[config.mk]
export PLATFORM = asap7
export DESIGN_NAME = iir_decim_out
export DESIGN_NICKNAME = d
export VERILOG_FILES = /design/src/rtl/iir_pkg.sv /design/src/rtl/iir_decim_out_fifo.sv /design/src/rtl/iir_decim_out.sv
export SDC_FILE = /design/constraint.sdc
export NUM_CORES = 1
export LEC_CHECK = 0
export ABC_AREA = 0
export BUFFER_PORTS_ARGS = -buffer_cell BUFx4_ASAP7_75t_R
export CAP_MARGIN = 20
export CORE_ASPECT_RATIO = 0.9
export CORE_MARGIN = 1.5
export CORE_UTILIZATION = 65
export CORNER = TC
export CTS_CLUSTER_DIAMETER = 5
export DETAILED_ROUTE_END_ITERATION = 6
export PLACE_DENSITY = 0.86
export SYNTH_ARGS = -nofsm -noshare
export SYNTH_HDL_FRONTEND = slang
export SYNTH_SLANG_ARGS = --single-unit
export TNS_END_PERCENT = 50
[constraint.sdc]
# times in ps, capacitances in fF
create_clock -name clk -period 1500 [get_ports clk]
set_input_delay 300 -clock clk [delete_from_list [all_inputs] [get_ports clk]]
set_output_delay 300 -clock clk [all_outputs]
set_load 1 [all_outputs]
[src/rtl/iir_pkg.sv]
// rtl/iir_pkg.sv - shared widths, output limits and the round/saturate helper for the iir family
package iir_pkg;

   localparam int DEF_BITWIDTH   = 32;
   localparam int DEF_OUT_WIDTH  = 16;
   localparam int DEF_LOG2_DEC   = 2;
   localparam int DEF_FIFO_DEPTH = 4;

   localparam int ACC_W = DEF_BITWIDTH + DEF_LOG2_DEC;
   localparam int LVL_W = $clog2(DEF_FIFO_DEPTH + 1);

   localparam logic signed [DEF_OUT_WIDTH-1:0] OUT_MAX = {1'b0, {(DEF_OUT_WIDTH-1){1'b1}}};
   localparam logic signed [DEF_OUT_WIDTH-1:0] OUT_MIN = {1'b1, {(DEF_OUT_WIDTH-1){1'b0}}};

   typedef struct packed {
      logic               sat;
      logic signed [63:0] val;
   } sat_res_t;

   // Round half up toward +inf then clamp to a signed out_w range; 64 bits
   // keeps the rounding add free of intermediate truncation for any accumulator.
   function automatic sat_res_t sat_round(input logic signed [63:0] sum,
                                          input int unsigned        s,
                                          input int unsigned        out_w);
      sat_res_t           res;
      logic signed [63:0] r;
      logic signed [63:0] mx;
      logic signed [63:0] mn;
      if (s > 0) begin
         r = (sum + (64'sd1 <<< (s - 1))) >>> s;
      end else begin
         r = sum;
      end
      mx = (64'sd1 <<< (out_w - 1)) - 64'sd1;
      mn = -(64'sd1 <<< (out_w - 1));
      res.sat = 1'b0;
      res.val = r;
      if (r > mx) begin
         res.sat = 1'b1;
         res.val = mx;
      end else if (r < mn) begin
         res.sat = 1'b1;
         res.val = mn;
      end
      return res;
   endfunction

endpackage

[src/rtl/iir_decim_out_fifo.sv]
// rtl/iir_decim_out_fifo.sv - first-word-fall-through FIFO with occupancy count
module sync_fifo_fwft #(
   parameter int WIDTH = 16,
   parameter int DEPTH = 4
) (
   input  logic                           clk,
   input  logic                           rst,
   input  logic                           wr_en,
   input  logic [WIDTH-1:0]               wr_data,
   input  logic                           rd_en,
   output logic [WIDTH-1:0]               rd_data,
   output logic                           full,
   output logic                           empty,
   output logic [$clog2(DEPTH+1)-1:0]     level
);

   localparam int AW = $clog2(DEPTH);
   localparam int LW = $clog2(DEPTH + 1);

   logic [WIDTH-1:0] mem_q [DEPTH];
   logic [AW-1:0]    wr_ptr_q, wr_ptr_d;
   logic [AW-1:0]    rd_ptr_q, rd_ptr_d;
   logic [LW-1:0]    level_q, level_d;
   logic             do_rd, do_wr;

   assign full    = (level_q == LW'(DEPTH));
   assign empty   = (level_q == '0);
   assign level   = level_q;
   assign rd_data = mem_q[rd_ptr_q];

   // A write into a full FIFO is only taken when a pop frees the head slot.
   assign do_rd = rd_en && !empty;
   assign do_wr = wr_en && (!full || do_rd);

   always_comb begin
      wr_ptr_d = wr_ptr_q;
      rd_ptr_d = rd_ptr_q;
      level_d  = level_q;
      if (do_wr) wr_ptr_d = wr_ptr_q + AW'(1);
      if (do_rd) rd_ptr_d = rd_ptr_q + AW'(1);
      if (do_wr && !do_rd) begin
         level_d = level_q + LW'(1);
      end else if (do_rd && !do_wr) begin
         level_d = level_q - LW'(1);
      end
   end

   always_ff @(posedge clk) begin
      if (rst) begin
         wr_ptr_q <= '0;
         rd_ptr_q <= '0;
         level_q  <= '0;
      end else begin
         wr_ptr_q <= wr_ptr_d;
         rd_ptr_q <= rd_ptr_d;
         level_q  <= level_d;
      end
   end

   always_ff @(posedge clk) begin
      if (do_wr) mem_q[wr_ptr_q] <= wr_data;
   end

endmodule

[src/rtl/iir_decim_out.sv]
// rtl/iir_decim_out.sv - boxcar decimator with round/saturate, stage register and FWFT output FIFO
module iir_decim_out
   import iir_pkg::*;
#(
   parameter int BITWIDTH   = 32,
   parameter int OUT_WIDTH  = 16,
   parameter int LOG2_DEC   = 2,
   parameter int OUT_SHIFT  = 0,
   parameter int FIFO_DEPTH = 4
) (
   input  logic                                 clk,
   input  logic                                 rst,
   input  logic                                 in_valid,
   input  logic signed [BITWIDTH-1:0]           y,
   output logic signed [OUT_WIDTH-1:0]          out_data,
   output logic                                 out_valid,
   input  logic                                 out_ready,
   output logic [$clog2(FIFO_DEPTH+1)-1:0]      fifo_level,
   output logic                                 sat,
   output logic                                 drop
);

   localparam int          AW    = BITWIDTH + LOG2_DEC;
   localparam int          CNT_W = (LOG2_DEC > 0) ? LOG2_DEC : 1;
   localparam int unsigned S     = LOG2_DEC + OUT_SHIFT;

   logic signed [AW-1:0]        acc_q, acc_d;
   logic [CNT_W-1:0]            cnt_q, cnt_d;
   logic                        stg_v_q, stg_v_d;
   logic                        stg_sat_q, stg_sat_d;
   logic signed [OUT_WIDTH-1:0] stg_data_q, stg_data_d;
   logic signed [OUT_WIDTH-1:0] hold_q, hold_d;
   logic signed [AW-1:0]        sum;
   logic                        last;
   sat_res_t                    res;
   logic                        unused_res_bits;

   logic [OUT_WIDTH-1:0]        head;
   logic                        fifo_full, fifo_empty, pop, push;

   assign last            = (cnt_q == CNT_W'((1 << LOG2_DEC) - 1));
   assign sum             = acc_q + AW'(y);
   assign res             = sat_round(64'(sum), S, OUT_WIDTH);
   assign unused_res_bits = ^res.val[63:OUT_WIDTH];

   always_comb begin
      acc_d      = acc_q;
      cnt_d      = cnt_q;
      stg_v_d    = 1'b0;
      stg_sat_d  = stg_sat_q;
      stg_data_d = stg_data_q;
      if (in_valid) begin
         if (last) begin
            acc_d      = '0;
            cnt_d      = '0;
            stg_v_d    = 1'b1;
            stg_sat_d  = res.sat;
            stg_data_d = res.val[OUT_WIDTH-1:0];
         end else begin
            acc_d = sum;
            cnt_d = cnt_q + CNT_W'(1);
         end
      end
   end

   // Stage result enters the FIFO one cycle later; full without a pop discards it.
   assign out_valid = !fifo_empty;
   assign pop       = out_valid && out_ready;
   assign push      = stg_v_q && (!fifo_full || pop);
   assign sat       = stg_v_q && stg_sat_q;
   assign drop      = stg_v_q && fifo_full && !pop;

   assign hold_d   = pop ? $signed(head) : hold_q;
   assign out_data = out_valid ? $signed(head) : hold_q;

   always_ff @(posedge clk) begin
      if (rst) begin
         acc_q      <= '0;
         cnt_q      <= '0;
         stg_v_q    <= 1'b0;
         stg_sat_q  <= 1'b0;
         stg_data_q <= '0;
         hold_q     <= '0;
      end else begin
         acc_q      <= acc_d;
         cnt_q      <= cnt_d;
         stg_v_q    <= stg_v_d;
         stg_sat_q  <= stg_sat_d;
         stg_data_q <= stg_data_d;
         hold_q     <= hold_d;
      end
   end

   sync_fifo_fwft #(
      .WIDTH (OUT_WIDTH),
      .DEPTH (FIFO_DEPTH)
   ) u_fifo (
      .clk     (clk),
      .rst     (rst),
      .wr_en   (push),
      .wr_data (stg_data_q),
      .rd_en   (pop),
      .rd_data (head),
      .full    (fifo_full),
      .empty   (fifo_empty),
      .level   (fifo_level)
   );

endmodule

Yosys cells after proc, flatten, opt, wreduce, memory -nomap -nowiden
Memories as Yosys holds them, arrays and structs flattened. A register that Yosys moved wholly into a read port is not among the register bits.
Cells that the tools add are included.

word-level totals
  bits in registers = 77
  memory bits (writable) = 64
  input bits = 36
  output and inout bits = 22
  logic and storage cells = 54
  memories kept = 1

memories
  memory        words  width  rd ports  clocked after memory_dff  write ports  line                      text
  u_fifo.mem_q  4      16     1         1                         1            iir_decim_out_fifo.sv:20  logic [WIDTH-1:0] mem_q [DEPTH];

operators by class
  $add $sub $neg = 7
  order comparisons = 2
  equality and inequality tests = 2
  muxes and demuxes = 12
  bitwise logic cells = 1
  reductions and logical operators = 20

operator list
  cell                     number
  $mux W65                 2
  $add A34 B3 Y35 const B  1
  $add A34 B32 Y34         1
  $mux W34                 1
  $gt A33 B16 Y1 const B   1
  $lt A33 B16 Y1 const B   1
  $mux W16                 1
  $logic_and A1 B1 Y1      9
  $add A2 B1 Y2 const B    3
  $mux W2                  3
  $mux W3                  2
  $logic_not A1 Y1         5
  $add A3 B1 Y3 const B    1
  $eq A3 B3 Y1 const B     1
  $logic_not A3 Y1         1
  $mux W1                  3
  $sub A3 B1 Y3 const B    1
  $eq A2 B2 Y1 const B     1
  $logic_or A1 B1 Y1       2
  $reduce_and A2 Y1        1
  $reduce_bool A2 Y1       1
  $reduce_or A2 Y1         1
  $not A1 Y1               1

Logic depth before layout (Yosys ltp)
Gate-level depths: netlist of run 1.

  depth in word-level cells = 10
  gate-level depth with buffers = 20
  mapped depth without buffers = 17

By module
Synthesis of run 1 repeated with hierarchy kept, for this count alone.

second synthesis, totals
  cell total of the unflattened synthesis = 1215
  area total of the unflattened synthesis = 149.197 um2

by module, submodules not included
  module          times used  cells each  area each (um2)  seq. area each (um2)
  iir_decim_out   1           810         99.144           20.412
  sync_fifo_fwft  1           405         50.053           21.287

Worst setup path after synthesis of run 1
Ideal clock, no wire load.

  path type = in2reg
  start = in y[0]
  end = reg stg_data_q[14]
  library setup time = 6.4 ps
  arrival time = 975.1 ps
  required time = 1493.6 ps
  path slack = 518.5 ps
  stages on the path = 18
  buffers on the path = 3
  path through = AND2x2 -> FAx1 -> XNOR2x2 -> XNOR2x2 -> OR2x2 -> OR5x1 -> OR5x1 -> OR5x1 -> BUFx3 -> OR5x1 -> BUFx3 -> XNOR2x2 -> AND5x1 -> AND5x1 -> AND5x2 -> AOI211x1 -> BUFx3 -> AO221x1

on the way
  word-level cells in the longest chain between the ends = 5
  elaborated cells on any way between the ends = 6
  those cells by class = add/sub: 2; order compare: 2; mux: 2

ends and longest elaborated chain
  element               line                 text
  start, declared       iir_decim_out.sv:14  input logic signed [BITWIDTH-1:0] y,
  $add A34 B32 Y34 *    iir_decim_out.sv:42  assign sum = acc_q + AW'(y);
  $add A34 B3 Y35 *     iir_pkg.sv:30        r = (sum + (64'sd1 <<< (s - 1))) >>> s;
  $lt A33 B16 Y1        iir_pkg.sv:41        end else if (r < mn) begin
  $mux W65              iir_pkg.sv:41
  $mux W65 *            iir_pkg.sv:38        if (r > mx) begin
  end signal, assigned  iir_decim_out.sv:89  stg_data_q <= stg_data_d;
  end, declared         iir_decim_out.sv:31  logic signed [OUT_WIDTH-1:0] stg_data_q, stg_data_d;

Mark *: on every way between the ends. The rest lies on a longest branch, timed or not.
A chain may end at the register's enable or synchronous reset.

Worst setup path after layout of run 1
  start = in y[0]
  end = reg stg_data_q[7]

The elaborated chain is that of the path after synthesis.

==> results of run 1 <==
path summary, 6_finish.rpt:
kind                                      from                   to  slack (ps)  depth (start not counted)
worst min register to register  stg_data_q[12]  u_fifo.mem_q[0][12]          61                          2
worst max register to register        acc_q[0]        stg_data_q[7]         679                         16
worst min-delay path            stg_data_q[12]  u_fifo.mem_q[0][12]          61                          2
worst max-delay path                      y[0]        stg_data_q[7]         511                         16
final cells by class:
type | instances | area [µm²]
inverters | 115 | 5.059
flip-flops and latches | 143 | 41.71
multi-input cells | 907 | 99.17
repair buffers | 63 | 6.342
clock inverters | 10 | 1.648
well taps | 104 | 3.033
fillers | 1127 | 62.91
clock buffers | 22 | 4.534
flip-flops by register name (all words and copies together) (netlist names), named ones only:
register and count:
u_fifo.level 3, stg_sat_q 1, stg_data_q 16, acc_q 34
u_fifo.mem_q 64, u_fifo.rd_ptr_q 2, hold_q 16, cnt_q 2
stg_v_q 1, u_fifo.wr_ptr_q 2
where the power goes:
| group | switching [mW] | leakage, nW | internal (mW) |
|---|---|---|---|
| logic | 0.0708 | 111 | 0.0693 |
| registers | 0.00601 | 31.6 | 0.127 |
| clock network | 0.0510 | 8.07 | 0.0668 |
| total | 0.128 | 150 | 0.264 |
cells in the final DEF, fill, tap and decap left out, types with 42 or more instances in the layout:
cell	synthesis	final
BUFx4	0	58
OA211x2	54	54
NOR2x1	50	50
AO21x1	67	67
XNOR2x2	72	72
OA21x2	103	103
NAND2x1	134	134
AND2x2	90	90
INVx1	114	114
DFFHQNx1	143	142
AND3x1	42	42
routing by layer:
layer	GRT usage (%)	vias up
M5	2.047	0
M6	0	0
M3	20.86	758
M2	27.90	6041
M7	0	-
M4	2.445	75
M1	-	4313
cells by family (layout without fill, tap and decap cells):
logic type	Yosys count	after routing	synth area share, %
fa+ha+maj	10	10	0.9252
compound gates	350	350	27.09
buf+inv	166	210	5.902
flops	143	143	27.85
simple gates	449	449	27.73
xor+xnor	98	98	10.50
tightest hold or removal path, cell delays in order, from the launching register on:
cell,delay [ps]
DFFHQNx1,53
NAND2x1,12
OA21x2,17
==> reports/metrics.cfg, run 1 <==
[run_status]
outcome = finished, final reports clean

[drt]
wl_m4_um = 351
drtIter0Drc = 330
num_vias = 11190
vias_per_cell = 8.202
wl_m2_um = 1200
postRouteWirelength_um = 3030
drc_errors = 0
m3WireLength_um = 1414
firstDrtPassIters = 4
ant_nets = 0
wl_per_cell_um = 2.221
top_layer = M5

[logic_synthesis]
synth.avg_cell_area_um2 = 0.1231
synth_top_area_share_pct = 27.85
ys.flop_type = DFFHQNx1
ys_seq_area_share_pct = 27.85
ys_types = 38
synth.most_common_cell = DFFHQNx1
synth.area.top_cells = DFFHQNx1 28%, NAND2x1 7.8%, XNOR2x2 7.7%, OA21x2 7.0%, AND2x2 5.3%
ys_warn_count = 1
synth_seq_cells = 143
syn-cell-area_um2 = 149.7
synth.largest_area_cell = DFFHQNx1
synth_cells = 1216
netlist_top_cells_count = 143 x DFFHQNx1, 134 x NAND2x1, 114 x INVx1
ys_async_sr_fraction_pct = 0
syn-num-nets = 1253

[clock_network]
worstSkewPairLatency_ps = 88
cts.path.max_buffers = 2
postCtsSetupBuffers = 0
root_buffer = BUFx4
cts_resized = 0
clock_sinks = 143
ctsHoldBuffers = 0
htree_num_levels = 4
cts_tree = done
cts.reportedPaths.clkPinSlew_ps = 16
numCtsBuffers = 17

[placement]
portBuffers = 57
pre_cts_slack_ps = 443.9
finalWeightedCongestion = 0.5913
dpl.cell_count = 1332
dp_hpwl_um = 2262
postPlaceCellArea_um2 = 155.3

[timing]
setup_violations = 0
worstMarginPinSlew_ps = 201.9
rsz0062_at_grt = no
setup-tns-final_ps = 0
hold_violations = 0
skew_ps = 9.323
clock.fmax_ghz = 1.011
worst_slack_ps = 511.3
period_needed_ps = 988.7
period_share_pct = 65.91
maxSlewHeadroom_pct = 36.90
hold_slack_ps = 61.12
slew_viol_final = 0

[finish]
n_antenna_cell = 0
drive_above_1_share_pct = 39.44
utilization_pct = 71.97
area_growth_pct = 7.879
finalNetCount = 1284
layout.cells.non_filler = 1364
design_area_um2 = 161.5

[die]
die_x_um = 19.00
start_util_pct = 66.71
dieArea_um2 = 330.5
io_pins = 58
die_h_um = 17.40
core-area_um2 = 224.4
num_rows = 52

[critical_path]
crit_path_start_kind = input pin
crit_required_ps = 1572
crit_fanout = 15
cp_top_family = simple AND/OR/NAND/NOR gates
crit_top_cell = OR5x1
critPathMaxStageDelay_ps = 77
crit_type = input pin to flop
worstSetupEndpointType = flop
cp_slowest_cell = OR5x1
critPathBufInv = 1
crit_arrival_ps = 1061
path_cells = BUFx4 > AND2x2 > FAx1 > XNOR2x2 > XNOR2x2 > OR2x2 > OR5x1 > OR5x1 > OR5x1 > OR5x1 > XNOR2x2 > AND5x1 > AND5x1 > AND5x2 > AOI211x1 > AO221x1

[global_route]
grt_overflow = 0
grt_pass1_vias = 9867
grt_usage_pct = 10.94
grt_pass1_wl_um = 4856
grt_start_max_net_pins = 65

[pwr]
p_leak_nw = 150.2
power.density_mw_per_mm2 = 2425
finalPower_uw = 391.6
ir_worst_vdd_uv = 1294

[min_path]
hp-class = flop to flop

[flow_run]
cap_viol_max_count = 0

Note: power is estimated with default switching activity, not from simulation.
==> run 2, diff against run 1 <==
- CORE_UTILIZATION: 65 -> 62
- PLACE_DENSITY: 0.86 -> 0.83
- clock period: 1500 -> 1009 ps (I/O delays scaled with it)
==> reports/metrics.cfg, run 2 (same netlist as run 1, synthesis figures left out) <==
[global_route]
grt_pass1_vias = 9739  ; -1.3%
grt_overflow = 0  ; unchanged
grt_usage_pct = 10.48  ; -0.47 points
grt_start_max_net_pins = 65  ; unchanged
grt_pass1_wl_um = 4781  ; -1.5%

[clock_network]
cts.reportedPaths.clkPinSlew_ps = 19  ; +2 ps
root_buffer = BUFx4
cts_resized = 0  ; unchanged
postCtsSetupBuffers = 0  ; unchanged
clock_sinks = 143  ; unchanged
cts_tree = done
htree_num_levels = 4  ; unchanged
cts.path.max_buffers = 2  ; unchanged
ctsHoldBuffers = 0  ; unchanged
numCtsBuffers = 17  ; unchanged
worstSkewPairLatency_ps = 90  ; about the same

[critical_path]
critPathMaxStageDelay_ps = 78  ; about the same
crit_top_cell = OR5x1
crit_arrival_ps = 926  ; -135 ps
crit_path_start_kind = input pin
cp_top_family = simple AND/OR/NAND/NOR gates
crit_required_ps = 1082  ; -490 ps
path_cells = BUFx4 > AND2x2 > FAx1 > XNOR2x2 > XNOR2x2 > OR2x2 > OR5x1 > OR5x1 > OR5x1 > OR5x1 > XNOR2x2 > AND5x1 > AND5x1 > AND5x2 > AOI211x1 > BUFx3 > AO221x1
crit_path_start = y[0]
crit_type = input pin to flop
r2r_cells = 17  ; +1
cp_slowest_cell = OR5x1
rr_endpoint = stg_data_q[4]
critPathBufInv = 2  ; +1
worstSetupEndpointType = flop
crit_fanout = 15  ; unchanged
r2r_slack_ps = 223  ; -456 ps
reg2reg_from = acc_q[0]
cp-endpoint = stg_data_q[4]
cp.depth = 17  ; +1

[drt]
m3WireLength_um = 1339  ; -5.3%
vias_per_cell = 8.105  ; -1.2%
ant_nets = 0  ; unchanged
wl_m4_um = 394  ; +12%
wl_per_cell_um = 2.206  ; -0.69%
wl_m2_um = 1231  ; +2.6%
num_vias = 11100  ; -0.81%
postRouteWirelength_um = 3020  ; -0.33%
drc_errors = 0  ; unchanged
drtIter0Drc = 269  ; -18%
firstDrtPassIters = 4  ; unchanged

[finish]
n_antenna_cell = 0  ; unchanged
largestRegisters = u_fifo.mem_q x64, acc_q x34
largest-register = u_fifo.mem_q
area_growth_pct = 9.165
drive_above_1_share_pct = 39.49  ; +0.048 points
finalNetCount = 1285  ; +0.078%
largest_reg_flops = 64  ; unchanged
final_cell_mix = 142 x DFFHQNx1, 134 x NAND2x1, 114 x INVx1, 103 x OA21x2, 90 x AND2x2
design_area_um2 = 163.4  ; +1.2%
fill_cells = 1202  ; +6.7%
utilization_pct = 68.51  ; -3.5 points
layout.cells.most_common = DFFHQNx1

[die]
num_rows = 54  ; +3.8%
start_util_pct = 62.75  ; -4.0 points
core-area_um2 = 238.6  ; +6.3%
dieArea_um2 = 343.8  ; +4.0%
die_x_um = 19.38  ; +2.0%
die_h_um = 17.74  ; +2.0%
io_pins = 58  ; unchanged

[timing]
rsz0062_at_grt = no
hold_violations = 0  ; unchanged
hold_slack_ps = 59.64  ; -1.479 ps
skew_ps = 9.816  ; +0.4930 ps
setup_violations = 0  ; unchanged
maxSlewHeadroom_pct = 32.98  ; -3.9 points
setup-tns-final_ps = 0  ; unchanged
worstMarginPinSlew_ps = 214.5  ; +12.55 ps
period_needed_ps = 853.0
slew_viol_final = 0  ; unchanged
period_share_pct = 84.54
clock.fmax_ghz = 1.172

[pwr]
p_leak_nw = 150.9  ; +0.45%
power.density_mw_per_mm2 = 3614  ; +49%
ir_worst_vdd_uv = 2013  ; +56%

[placement]
portBuffers = 57  ; unchanged
finalWeightedCongestion = 0.6089  ; +3.0%
dp_hpwl_um = 2220  ; -1.9%
postPlaceCellArea_um2 = 155.5  ; +0.13%

[flow_run]
cap_viol_max_count = 0  ; unchanged

[run_status]
outcome = finished, final reports clean

[min_path]
hp-class = flop to flop
whs_path_depth = 2  ; unchanged

==> run 2: worst min-delay path by stage <==
stage                     slack (ps)                   to      startpoint
after global routing              61  u_fifo.mem_q[0][12]  stg_data_q[12]
after global placement            65  u_fifo.mem_q[0][14]  stg_data_q[14]
after CTS                         61  u_fifo.mem_q[0][12]  stg_data_q[12]
after detailed placement          65   u_fifo.mem_q[0][1]   stg_data_q[1]
final                             60   u_fifo.mem_q[0][3]   stg_data_q[3]
after floorplan                   64   u_fifo.mem_q[0][0]   stg_data_q[0]
==> run 2: metrics by stage <==
stage	instances	total power, mW	setup WS [ps]
6_report	1369	0.5906	156.0
5_1_grt	1369	0.6054	146.7
4_1_cts	1369	0.5898	162.6
3_5_place_dp	1337	0.4096	80.85
3_3_place_gp	1337	0.4083	89.82
2_1_floorplan	1216	0.3816	125.7
==> run 2: area by class of cell <==
class / count / area (µm²) / area share (%)
clock buffers: 18 / 3.805 / 2.328
clock inverters: 14 / 4.097 / 2.507
inverters: 115 / 5.059 / 3.096
multi-input cells: 907 / 99.17 / 60.68
flip-flops and latches: 143 / 41.71 / 25.52
well taps: 108 / 3.149 / 1.927
repair buffers: 64 / 6.430 / 3.934
==> run 2: per-layer routing <==
| layer | global-route usage, % | share of wire (%) |
|---|---|---|
| M3 | 18.96 | 44 |
| M4 | 2.954 | 13 |
| M7 | 0 | 0 |
| M5 | 1.893 | 1.8 |
| M2 | 27.60 | 41 |
| M6 | 0 | 0 |
==> run 2: tightest hold or removal path: stages, from the launching register on <==
cell and delay [ps]:
DFFHQNx1 54, NAND2x1 11, OA21x2 16
==> run 2: power breakdown <==
part,internal (mW),switching (mW)
Sequential,0.189,0.00877
Clock,0.0927,0.0917
Combinational,0.103,0.105
==> run 3, diff against run 2 <==
- ABC_AREA: 0 -> 1
- CORE_UTILIZATION: 62 -> 63
- clock period: 1009 -> 830 ps (I/O delays scaled with it)
==> reports/metrics.cfg, run 3 <==
[run_status]
outcome = finished, final reports clean

[logic_synthesis]
synth.avg_cell_area_um2 = 0.1165  ; -5.4%
ys_seq_area_share_pct = 22.92  ; -4.9 points
ys.flop_type = DFFHQNx1
ys_types = 38  ; unchanged
netlist_top_cells_count = 235 x NAND2x1, 164 x INVx1, 163 x NOR2x1
synth.area.top_cells = DFFHQNx1 23%, NAND2x1 11%, AOI21x1 9.3%, NOR2x1 7.8%, OAI21x1 6.1%
synth_top_area_share_pct = 22.92  ; -4.9 points
synth_seq_cells = 143  ; unchanged
syn-cell-area_um2 = 181.9  ; +22%
synth.most_common_cell = NAND2x1
synth_cells = 1562  ; +28%
syn-num-nets = 1599  ; +28%
synth.largest_area_cell = DFFHQNx1
ys_async_sr_fraction_pct = 0  ; unchanged
ys_warn_count = 1  ; unchanged

[clock_network]
root_buffer = BUFx4
clock_sinks = 143  ; unchanged
cts_tree = done
cts_resized = 0  ; unchanged
cts.reportedPaths.clkPinSlew_ps = 15  ; -4 ps
cts.path.max_buffers = 2  ; unchanged
htree_num_levels = 4  ; unchanged
worstSkewPairLatency_ps = 85  ; -4 ps
numCtsBuffers = 17  ; unchanged
postCtsSetupBuffers = 0  ; unchanged
ctsHoldBuffers = 0  ; unchanged

[critical_path]
crit_required_ps = 891  ; -191 ps
critPathMaxStageDelay_ps = 53  ; -25 ps
cp_slowest_cell = AOI21x1
crit_arrival_ps = 764  ; -162 ps
crit_path_start_kind = input pin
crit_fanout = 9  ; -6
crit_type = input pin to flop
worstSetupEndpointType = flop

[pwr]
clock_power_share_pct = 23.0  ; -8.2 points
p_seq_share_pct = 27.5  ; -6.0 points
p_leak_nw = 166.6  ; +10%
power.density_mw_per_mm2 = 5114  ; +41%
pwr-share-comb_pct = 49.4  ; +14 points
p_switching_uw = 389.7  ; +89%
swShare_pct = 39.20  ; +4.4 points
ir_worst_vdd_uv = 3010  ; +50%
internal-power_uw = 604.2  ; +57%

[drt]
ant_nets = 0  ; unchanged
drtIter0Drc = 197  ; -27%
drc_errors = 0  ; unchanged
postRouteWirelength_um = 3637  ; +20%
wl_per_cell_um = 2.106  ; -4.5%
num_vias = 12560  ; +13%
firstDrtPassIters = 4  ; unchanged
vias_per_cell = 7.275  ; -10%

[global_route]
grt_start_max_net_pins = 50  ; -23%
grt_pass1_wl_um = 5833  ; +22%
grt_overflow = 0  ; unchanged
use_m4_pct = 2.311  ; -0.64 points
grt_pass1_vias = 11780  ; +21%
grt_usage_pct = 11.20  ; +0.72 points
top_usage_layer = M2
m2_usage_pct = 26.59  ; -1.0 points
use_m3_pct = 23.35  ; +4.4 points

[finish]
utilization_pct = 68.27  ; -0.23 points
n_antenna_cell = 0  ; unchanged
final_cell_mix = 235 x NAND2x1, 164 x INVx1, 163 x NOR2x1, 145 x AOI21x1, 143 x DFFHQNx1
area_growth_pct = 6.852
drive_above_1_share_pct = 26.79  ; -13 points
finalNetCount = 1633  ; +27%
largest_reg_flops = 64  ; unchanged
largest-register = u_fifo.mem_q
fill_cells = 1532  ; +27%
largestRegisters = u_fifo.mem_q x64, acc_q x34
layout.cells.most_common = NAND2x1

[die]
die_x_um = 20.91  ; +7.9%
start_util_pct = 63.89  ; +1.1 points
io_pins = 58  ; unchanged
core-area_um2 = 284.7  ; +19%
die_h_um = 19.12  ; +7.8%
dieArea_um2 = 399.9  ; +16%
num_rows = 59  ; +9.3%

[timing]
hold_violations = 0  ; unchanged
setup_violations = 0  ; unchanged
maxSlewHeadroom_pct = 18.88  ; -14 points
slew_viol_final = 0  ; unchanged
setup-tns-final_ps = 0  ; unchanged
clock.fmax_ghz = 1.422
period_needed_ps = 703.5
period_share_pct = 84.75
rsz0062_at_grt = no
worstMarginPinSlew_ps = 259.6  ; +45.13 ps
worst_slack_ps = 126.5  ; -29.45 ps
skew_ps = 6.286  ; -3.529 ps

[placement]
dp_hpwl_um = 2916  ; +31%
portBuffers = 57  ; unchanged
finalWeightedCongestion = 0.6089  ; unchanged
pre_cts_slack_ps = 48.69  ; -32.16 ps

[min_path]
hp-class = flop to flop

[flow_run]
cap_viol_max_count = 0  ; unchanged

==> run 3: changes by cell type after synthesis, sizes merged, moves of 51 or more <==
cell / delta
AOI21: +128
INV: +72
NAND2: +129
NOR2: +137
OA211: -51
OAI21: +82
==> run 3: path summary, 6_finish.rpt <==
kind / slack [ps] / cells after the start / to / startpoint
min reg2reg: 65 / 2 / u_fifo.mem_q[3][14] / u_fifo.mem_q[3][14]
max reg2reg: 166 / 25 / stg_data_q[14] / acc_q[0]
max: 127 / 25 / stg_data_q[14] / y[0]
min: 65 / 2 / u_fifo.mem_q[3][14] / u_fifo.mem_q[3][14]
==> run 3: layout make-up <==
class,instances,area (µm²),area share [%]
well taps,118,3.441,1.770
clock buffers,26,5.424,2.790
repair buffers,67,6.751,3.473
inverters,187,8.733,4.493
flip-flops and latches,143,41.70,21.45
multi-input cells,1180,127.3,65.49
clock inverters,6,1.035,0.5325
==> run 3: logic make-up (layout without fill, tap and decap cells) <==
logic type                 Yosys count  in the layout  synth area share, %
AOI/OAI and AO/OA                  443            443                26.33
xor gates and xnor gates            86             86                7.589
adders and majority gates            2              2               0.1843
buffers and inverters              239            286                7.100
DFF                                143            143                22.92
and+or+nand+nor                    649            649                35.87
==> run 3: through the flow <==
| stage | hold WS (ps) | instance area [µm²] | std cells | total power, mW |
|---|---|---|---|---|
| global placement | 64.41 | 187.9 | 1695 | 0.7663 |
| finish | 64.97 | 194.4 | 1727 | 0.9941 |
| floorplan | 63.37 | 181.9 | 1562 | 0.6774 |
| global route | 66.79 | 194.4 | 1727 | 1.025 |
| detailed placement | 64.61 | 187.9 | 1695 | 0.7707 |
| CTS | 65.17 | 194.4 | 1727 | 0.9960 |
==> run 3: critical path: cells and delay by family <==
kind,cells,cell delay (ps)
AO/OA/AOI/OAI,6,164
AND/OR/NAND/NOR,13,243
buffers and inverters,4,110
XOR/XNOR,1,31
adder cells (fa/ha/maj),1,42
==> run 3: metal layers <==
layer	share of wire, %	wire length, µm
M5	1.9	70
M3	50	1832
M4	8.7	316
M6	0	0
M2	39	1418
M7	0	0
==> run 3: power groups by stage <==
| stage | combinational, mW | clock [mW] | sequential, mW |
|---|---|---|---|
| final | 0.491 | 0.229 | 0.274 |
| after detailed placement | 0.490 | 0 | 0.280 |
| after global routing | 0.513 | 0.237 | 0.275 |
| after floorplan | 0.403 | 0 | 0.275 |
| after global placement | 0.486 | 0 | 0.280 |
| after CTS | 0.492 | 0.230 | 0.274 |
